**src/rtl/layer2_result_reader_pkg.sv**
```systemverilog
// ---------------------------------------------------------------------------
// layer2_pkg
// Shared constants and types for the layer-2 result reader slice.
//   L2_ROWS / L2_COLS : default stored map extents (30 x 30)
//   L2_DATA_W         : default result word width, tied to LAYER2_OUTPUT_LENGTH
//   L2_ADDR_W         : width of the row/column address and coordinate tags
//   reader_state_t    : reader FSM state encoding
// ---------------------------------------------------------------------------
`ifndef LAYER2_OUTPUT_LENGTH
`define LAYER2_OUTPUT_LENGTH 128
`endif

package layer2_pkg;

  localparam int unsigned L2_ROWS   = 30;
  localparam int unsigned L2_COLS   = 30;
  localparam int unsigned L2_DATA_W = `LAYER2_OUTPUT_LENGTH;
  localparam int unsigned L2_ADDR_W = 16;

  typedef enum logic [1:0] {
    ST_IDLE  = 2'd0,
    ST_FETCH = 2'd1,
    ST_SEND  = 2'd2,
    ST_DONE  = 2'd3
  } reader_state_t;

endpackage

```
**src/rtl/layer2_result_reader_coord_cnt.sv**
```systemverilog
// ---------------------------------------------------------------------------
// layer2_reader_coord_cnt
// Raster row/column counter (column fastest) with clear, advance and wrap.
// Besides the current coordinate it exposes the coordinate that an advance
// would produce, so the reader can address the next word in the same cycle
// the current beat is accepted.
//   clk_i, rst_ni  : clock, synchronous active-low reset
//   clr_i          : return to (0,0) (priority over adv_i)
//   adv_i          : step to the next raster coordinate
//   row_o, col_o   : current coordinate;  last_o : current is final position
//   nxt_row_o/col_o: coordinate after an advance; nxt_last_o : it is final
// ---------------------------------------------------------------------------
module layer2_reader_coord_cnt
  import layer2_pkg::*;
#(
  parameter int unsigned ROWS = L2_ROWS,
  parameter int unsigned COLS = L2_COLS,
  parameter int unsigned W    = L2_ADDR_W
) (
  input  logic         clk_i,
  input  logic         rst_ni,
  input  logic         clr_i,
  input  logic         adv_i,
  output logic [W-1:0] row_o,
  output logic [W-1:0] col_o,
  output logic         last_o,
  output logic [W-1:0] nxt_row_o,
  output logic [W-1:0] nxt_col_o,
  output logic         nxt_last_o
);

  localparam logic [W-1:0] ROW_MAX = W'(ROWS - 1);
  localparam logic [W-1:0] COL_MAX = W'(COLS - 1);

  logic [W-1:0] row_q, row_d;
  logic [W-1:0] col_q, col_d;
  logic [W-1:0] nxt_row, nxt_col;

  always_comb begin
    nxt_row = row_q;
    nxt_col = col_q + W'(1);
    if (col_q == COL_MAX) begin
      nxt_col = '0;
      nxt_row = (row_q == ROW_MAX) ? '0 : row_q + W'(1);
    end
  end

  always_comb begin
    row_d = row_q;
    col_d = col_q;
    if (clr_i) begin
      row_d = '0;
      col_d = '0;
    end else if (adv_i) begin
      row_d = nxt_row;
      col_d = nxt_col;
    end
  end

  always_ff @(posedge clk_i) begin
    if (!rst_ni) begin
      row_q <= '0;
      col_q <= '0;
    end else begin
      row_q <= row_d;
      col_q <= col_d;
    end
  end

  assign row_o      = row_q;
  assign col_o      = col_q;
  assign last_o     = (row_q == ROW_MAX) && (col_q == COL_MAX);
  assign nxt_row_o  = nxt_row;
  assign nxt_col_o  = nxt_col;
  assign nxt_last_o = (nxt_row == ROW_MAX) && (nxt_col == COL_MAX);

endmodule

```
**src/rtl/layer2_result_reader.sv**
```systemverilog
// ---------------------------------------------------------------------------
// layer2_result_reader
// Scans the layer-2 result memory in raster order on a start pulse and
// streams each word downstream over valid/ready with row/col/last tags,
// one beat per cycle when the consumer does not stall.
//
// Ports:
//   clk, rst (sync, active-low)      start  : scan request (IDLE only)
//   busy, done                        : frame in progress / end-of-frame pulse
//   read_row_addr, read_col_addr      : memory address (0 when strobe low)
//   layer2_result_read_signal         : memory read strobe
//   layer2_result_output              : memory data, same-cycle as strobe
//   out_data, out_row, out_col,
//   out_last, out_valid, out_ready    : downstream stream
//
// Build option: define LAYER2_READER_PAD_EN to emit a one-pixel zero border,
// scanning (ROWS+2)x(COLS+2); border beats carry zero and never strobe memory.
// ---------------------------------------------------------------------------
module layer2_result_reader
  import layer2_pkg::*;
#(
  parameter int unsigned ROWS   = L2_ROWS,
  parameter int unsigned COLS   = L2_COLS,
  parameter int unsigned DATA_W = L2_DATA_W
) (
  input  logic                 clk,
  input  logic                 rst,
  input  logic                 start,
  output logic                 busy,
  output logic                 done,
  output logic [L2_ADDR_W-1:0] read_row_addr,
  output logic [L2_ADDR_W-1:0] read_col_addr,
  output logic                 layer2_result_read_signal,
  input  logic [DATA_W-1:0]    layer2_result_output,
  output logic [DATA_W-1:0]    out_data,
  output logic [L2_ADDR_W-1:0] out_row,
  output logic [L2_ADDR_W-1:0] out_col,
  output logic                 out_last,
  output logic                 out_valid,
  input  logic                 out_ready
);

`ifdef LAYER2_READER_PAD_EN
  localparam int unsigned SCAN_ROWS = ROWS + 2;
  localparam int unsigned SCAN_COLS = COLS + 2;
`else
  localparam int unsigned SCAN_ROWS = ROWS;
  localparam int unsigned SCAN_COLS = COLS;
`endif

  reader_state_t state_q, state_d;

  logic                 cnt_clr, cnt_adv;
  logic                 capture, use_nxt;
  logic [L2_ADDR_W-1:0] cur_row, cur_col, nxt_row, nxt_col;
  logic                 cur_last, nxt_last;

  logic [L2_ADDR_W-1:0] fetch_row, fetch_col;
  logic                 fetch_last;
  logic                 interior;
  logic [L2_ADDR_W-1:0] mem_row, mem_col;
  logic                 rd_strobe;

  logic [DATA_W-1:0]    out_data_q, out_data_d;
  logic [L2_ADDR_W-1:0] out_row_q, out_row_d;
  logic [L2_ADDR_W-1:0] out_col_q, out_col_d;
  logic                 out_last_q, out_last_d;

  layer2_reader_coord_cnt #(
    .ROWS (SCAN_ROWS),
    .COLS (SCAN_COLS),
    .W    (L2_ADDR_W)
  ) u_coord_cnt (
    .clk_i      (clk),
    .rst_ni     (rst),
    .clr_i      (cnt_clr),
    .adv_i      (cnt_adv),
    .row_o      (cur_row),
    .col_o      (cur_col),
    .last_o     (cur_last),
    .nxt_row_o  (nxt_row),
    .nxt_col_o  (nxt_col),
    .nxt_last_o (nxt_last)
  );

  // capture is exactly the strobe condition of the unpadded scan:
  // FETCH, or SEND with a handshake on a non-final beat.
  always_comb begin
    state_d = state_q;
    cnt_clr = 1'b0;
    cnt_adv = 1'b0;
    capture = 1'b0;
    use_nxt = 1'b0;
    unique case (state_q)
      ST_IDLE: begin
        if (start) begin
          cnt_clr = 1'b1;
          state_d = ST_FETCH;
        end
      end
      ST_FETCH: begin
        capture = 1'b1;
        state_d = ST_SEND;
      end
      ST_SEND: begin
        if (out_ready) begin
          if (out_last_q) begin
            state_d = ST_DONE;
          end else begin
            cnt_adv = 1'b1;
            capture = 1'b1;
            use_nxt = 1'b1;
          end
        end
      end
      ST_DONE: begin
        state_d = ST_IDLE;
      end
      default: begin
        state_d = ST_IDLE;
      end
    endcase
  end

  // In FETCH the counter already holds (0,0); in SEND it holds the beat on
  // the bus, so the word being read belongs to the following coordinate.
  assign fetch_row  = use_nxt ? nxt_row  : cur_row;
  assign fetch_col  = use_nxt ? nxt_col  : cur_col;
  assign fetch_last = use_nxt ? nxt_last : cur_last;

`ifdef LAYER2_READER_PAD_EN
  assign interior = (fetch_row != '0) && (fetch_row <= L2_ADDR_W'(ROWS)) &&
                    (fetch_col != '0) && (fetch_col <= L2_ADDR_W'(COLS));
  assign mem_row  = fetch_row - L2_ADDR_W'(1);
  assign mem_col  = fetch_col - L2_ADDR_W'(1);
`else
  assign interior = 1'b1;
  assign mem_row  = fetch_row;
  assign mem_col  = fetch_col;
`endif

  assign rd_strobe = capture & interior;

  always_comb begin
    out_data_d = out_data_q;
    out_row_d  = out_row_q;
    out_col_d  = out_col_q;
    out_last_d = out_last_q;
    if (capture) begin
      out_data_d = interior ? layer2_result_output : '0;
      out_row_d  = fetch_row;
      out_col_d  = fetch_col;
      out_last_d = fetch_last;
    end
  end

  always_ff @(posedge clk) begin
    if (!rst) begin
      state_q    <= ST_IDLE;
      out_data_q <= '0;
      out_row_q  <= '0;
      out_col_q  <= '0;
      out_last_q <= 1'b0;
    end else begin
      state_q    <= state_d;
      out_data_q <= out_data_d;
      out_row_q  <= out_row_d;
      out_col_q  <= out_col_d;
      out_last_q <= out_last_d;
    end
  end

  assign busy      = (state_q != ST_IDLE);
  assign done      = (state_q == ST_DONE);
  assign out_valid = (state_q == ST_SEND);
  assign out_data  = out_data_q;
  assign out_row   = out_row_q;
  assign out_col   = out_col_q;
  assign out_last  = out_last_q;

  assign layer2_result_read_signal = rd_strobe;
  assign read_row_addr             = rd_strobe ? mem_row : '0;
  assign read_col_addr             = rd_strobe ? mem_col : '0;

endmodule

```
**config.mk**
```make
export PLATFORM = asap7
export DESIGN_NAME = layer2_result_reader
export DESIGN_NICKNAME = d
export VERILOG_FILES = /design/src/rtl/layer2_result_reader_pkg.sv /design/src/rtl/layer2_result_reader_coord_cnt.sv /design/src/rtl/layer2_result_reader.sv
export SDC_FILE = /design/constraint.sdc
export NUM_CORES = 1
export LEC_CHECK = 0
export BUFFER_PORTS_ARGS = -buffer_cell BUFx2_ASAP7_75t_R
export CAP_MARGIN = 40
export CORE_UTILIZATION = 35
export CORNER = BC
export DETAILED_ROUTE_END_ITERATION = 12
export PLACE_DENSITY_LB_ADDON = 0.15
export SLEW_MARGIN = 20
export SYNTH_ARGS = -nofsm -noshare
export SYNTH_HDL_FRONTEND = slang
export SYNTH_HIERARCHICAL = 1
export SYNTH_MINIMUM_KEEP_SIZE = 0
export SYNTH_SLANG_ARGS = --single-unit
```
**constraint.sdc**
```tcl
# times in ps, capacitances in fF
create_clock -name clk -period 420 [get_ports clk]
set_clock_uncertainty 10 [all_clocks]
set_input_delay 63 -clock clk [delete_from_list [all_inputs] [get_ports clk]]
set_output_delay 63 -clock clk [all_outputs]
set_load 10 [all_outputs]
```
==> summary.md <==
| Metric | Value |
|---|---|
| Design internal power | 1.26 mW |
| Max incr delay on CP | 61 ps |
| Top cells by area, synth | DFFHQNx1 41%, OA211x2 13%, AO21x1 8.7% |
| Final number of setup-violating endpoints | 0 |
| Most frequent cell on the critical path | AND4x1 |
| Sequential area share after synthesis | 0.414 |
| Boundary pin count | 329 |
| Synthesized Nets | 1236 |
| Cell at the root of the clock tree | BUFx4 |
| Number of DRC violations after detailed routing | 0 |
| Post-layout total power | 1.87 mW |
| Initial core utilization | 0.352 |
| Sw frac | 0.326 |
| Power per unit of standard cell area | 11500 mW/mm² |
| Post-synthesis cell area | 137 µm² |
| Share of async-settable or async-resettable flops after synthesis | 0 |
| Net count reported at finish | 1475 |
| Clock H-tree levels | 4 |
| Unrepaired setup endpoints after global routing | no |
| Via-per-instance ratio | 7.28 |
| Share of total power in sequential cells | 0.424 |
| Post-synthesis cell count | 1104 |
| Maximum achievable frequency | 2450 MHz |
| Normalized max-slew margin | 0.376 |
| Post-synth top flop | DFFHQNx1 |
| Antenna Cells | 0 |
| Final setup TNS | 0 ps |
| First-pass GRT wire length | 5.60 mm |
| Fin. Hold Viols | 0 |
| Max-cap viol count | 0 |
| Cell leakage power | 107 nW |
| Via count of the first global-routing pass | 9706 |
| Post-route setup slack | 12.4 ps |
| Port bufs | 328 |
| CTS max path bufs | 2 |
| Final weighted congestion in routability-driven placement | 0.562 |
| Largest net degree at the start of global routing | 109 |
| Die Area | 475 µm² |
| Setup WS pre-CTS | 62.3 ps |
| Vert. Die Dim | 21.8 µm |
| Gate power share | 0.245 |
| Detailed Place HPWL | 2.64 mm |
| Number of iterations in the first detailed-routing pass | 4 |
| Slowest cell on the critical path | DFFHQNx1 |
| Clk network pwr share | 0.331 |
| Pin slew with the least headroom to its limit | 200 ps |
| Top cell type by total area after synthesis | DFFHQNx1 |
| Insertion delay to the later sink of the worst-skew pair | 66 ps |
| Core area | 390 µm² |
| Critical-path cell list | AND4x1 > AND4x1 > NAND3x1 > NOR2x1 > XNOR2x2 > AND2x2 > AO32x1 > BUFx2 |
| Global router's overall resource usage | 0.0929 |
| Fin. max-slew vios | 0 |
| Switching Power | 610 µW |
| Synthesis Warnings | 33 |
| Critical path type | register to output port |
| Num Clock Sinks | 195 |
| Post-route cell area | 163 µm² |
| Peak fanout along the critical path | 8 |
| Final design utilization | 0.418 |
| Number of rows in the core area | 73 |
| Unique cell type count in the Yosys netlist | 36 |
| Starting DRT DRC Count | 343 |
| Portion of synthesized cell area occupied by the leading cell type | 0.414 |
| Total routed wirelength | 3.78 mm |
| Antenna Violating Nets Remaining | 0 |
| Arrival time worst endpoint | 335 ps |
| Critical path endpoint category | output port |
| Inserted Clock Buffers | 17 |
| Vias after detailed routing | 10900 |
| Period utilisation layout | 0.971 |
| Leftover overflow at the end of global routing | 0 |
| Result of the run | completed |
| Post-CTS clock slew at the launch and capture registers of the worst setup and hold paths | 17 ps |
| Worst supply voltage drop on vdd | 0.00371 V |
| Ratio of cells with drive above 1 in the final layout | 0.475 |
| Horiz. Die Dim | 21.8 µm |
| TritonCTS clock tree | done |
| Yosys reg bits | 195 |
| Required time at the endpoint of the critical path | 347 ps |
| Type of the most critical hold path | input port to register |
| Minimum period implied by the final worst setup slack | 408 ps |
| Area overhead of the layout relative to synthesis | 18.6% |
| Wire per inst | 2.52 µm |
| Sort of element at the start of the critical path | register |
| Instance area at placement | 156 µm² |
| Mean cell area of the mapped netlist | 0.124 µm² |
[worst paths after layout]
kind         cells after the start                    endpoint  slack, ps                               start
max                              8            read_row_addr[4]         12  u_coord_cnt/col_o[13]$_SDFFE_PP0P_
min                              3   out_data[27]$_SDFFE_PN0P_         19            layer2_result_output[27]
max reg2reg                      9       out_last$_SDFFE_PN0P_         92   u_coord_cnt/col_o[6]$_SDFFE_PP0P_
min reg2reg                      2  out_data[115]$_SDFFE_PN0P_         42          out_data[115]$_SDFFE_PN0P_
[kinds of logic (layout without fill, tap and decap cells)]
kind of cell / Yosys count / in the layout / synth area share
AOI/OAI and AO/OA: 369 / 369 / 0.284
buffers and inverters: 340 / 592 / 0.149
and+or+nand+nor: 173 / 173 / 0.121
DFF: 195 / 195 / 0.414
xor gates and xnor gates: 27 / 27 / 0.0316
[critical path, delay by kind of cell, from the launching register on]
kind	cells	cell delay, ps
flip-flops	1	61
AO/OA/AOI/OAI	1	25
AND/OR/NAND/NOR	5	126
buffers and inverters	1	27
XOR/XNOR	1	27
[power groups by stage]
stage	logic (mW)	registers, mW	clock network (mW)
finish	0.458	0.793	0.619
global route	0.473	0.794	0.648
CTS	0.459	0.794	0.628
detailed placement	0.458	0.817	0
global placement	0.458	0.817	0
floorplan	0.364	0.815	0
[area by class of cell]
type	count	area [µm²]
tap	146	4.26
inverter	213	9.45
multi-input combinational	569	60.0
clock buffer	24	4.74
timing repair buffer	347	26.1
sequential	195	56.9
clock inverter	8	1.31
fill	2040	227
[metrics by stage]
| stage | instances | hold WS (ps) |
|---|---|---|
| 2_1_floorplan | 1104 | 42.6 |
| 3_3_place_gp | 1463 | 41.0 |
| 3_5_place_dp | 1464 | 41.1 |
| 4_1_cts | 1497 | 16.1 |
| 5_1_grt | 1502 | 14.0 |
| 6_report | 1502 | 18.7 |
[cells in the mapped netlist, drive strengths merged, types with 3 or more instances]
cell type	n
AND2	23
AND3	45
AND4	10
AND5	8
AO21	136
AO32	32
BUF	127
DFFHQN	195
INV	213
NAND2	31
NOR2	13
NOR3	3
OA21	36
OA211	153
OAI21	7
OR2	9
OR3	15
OR4	8
OR5	7
XNOR2	26
[registers in the layout, summed over array words and instances (netlist names)]
| signal | flops |
|---|---|
| u_coord_cnt/row_o | 16 |
| out_row | 16 |
| state_q | 2 |
| out_data | 128 |
| out_col | 16 |
| out_last | 1 |
| u_coord_cnt/col_o | 16 |
[per-layer routing]
layer | vias up | track usage | wire, µm | share of wire
M3 | 686 | 0.174 | 1720 | 0.45
M1 | 4198 | - | - | -
M6 | 0 | 0 | 0 | 0
M7 | - | 0 | 0 | 0
M2 | 5855 | 0.210 | 1470 | 0.39
M5 | 0 | 0.0311 | 190 | 0.050
M4 | 201 | 0.0416 | 402 | 0.11
[placed cells by master, fill, tap and decap left out, drive strengths merged]
master and instances:
OR3 15, AO221 1, OA21 36, OR5 7, NOR2 13, AND3 45, OA211 153, OR4 8
OAI21 7, OR2 9, NAND3 1, DFFHQN 195, AND4 10, OA31 2, BUF 371, AND2 23
AND5 8, CKINVDC 2, NAND2 31, AO21 136, XNOR2 26, NOR3 3, INV 219, AO32 32
XOR2 1, AO31 1, OA22 1
[repair_timing]
item	CTS	global route
pin swaps	1	0
hold endpoints to repair	0	0
hold buffers	0	0
setup buffers	1	5
endpoints found under the setup margin	2	1
gates resized for setup	2	1
Note: power is estimated with default switching activity, not from simulation.
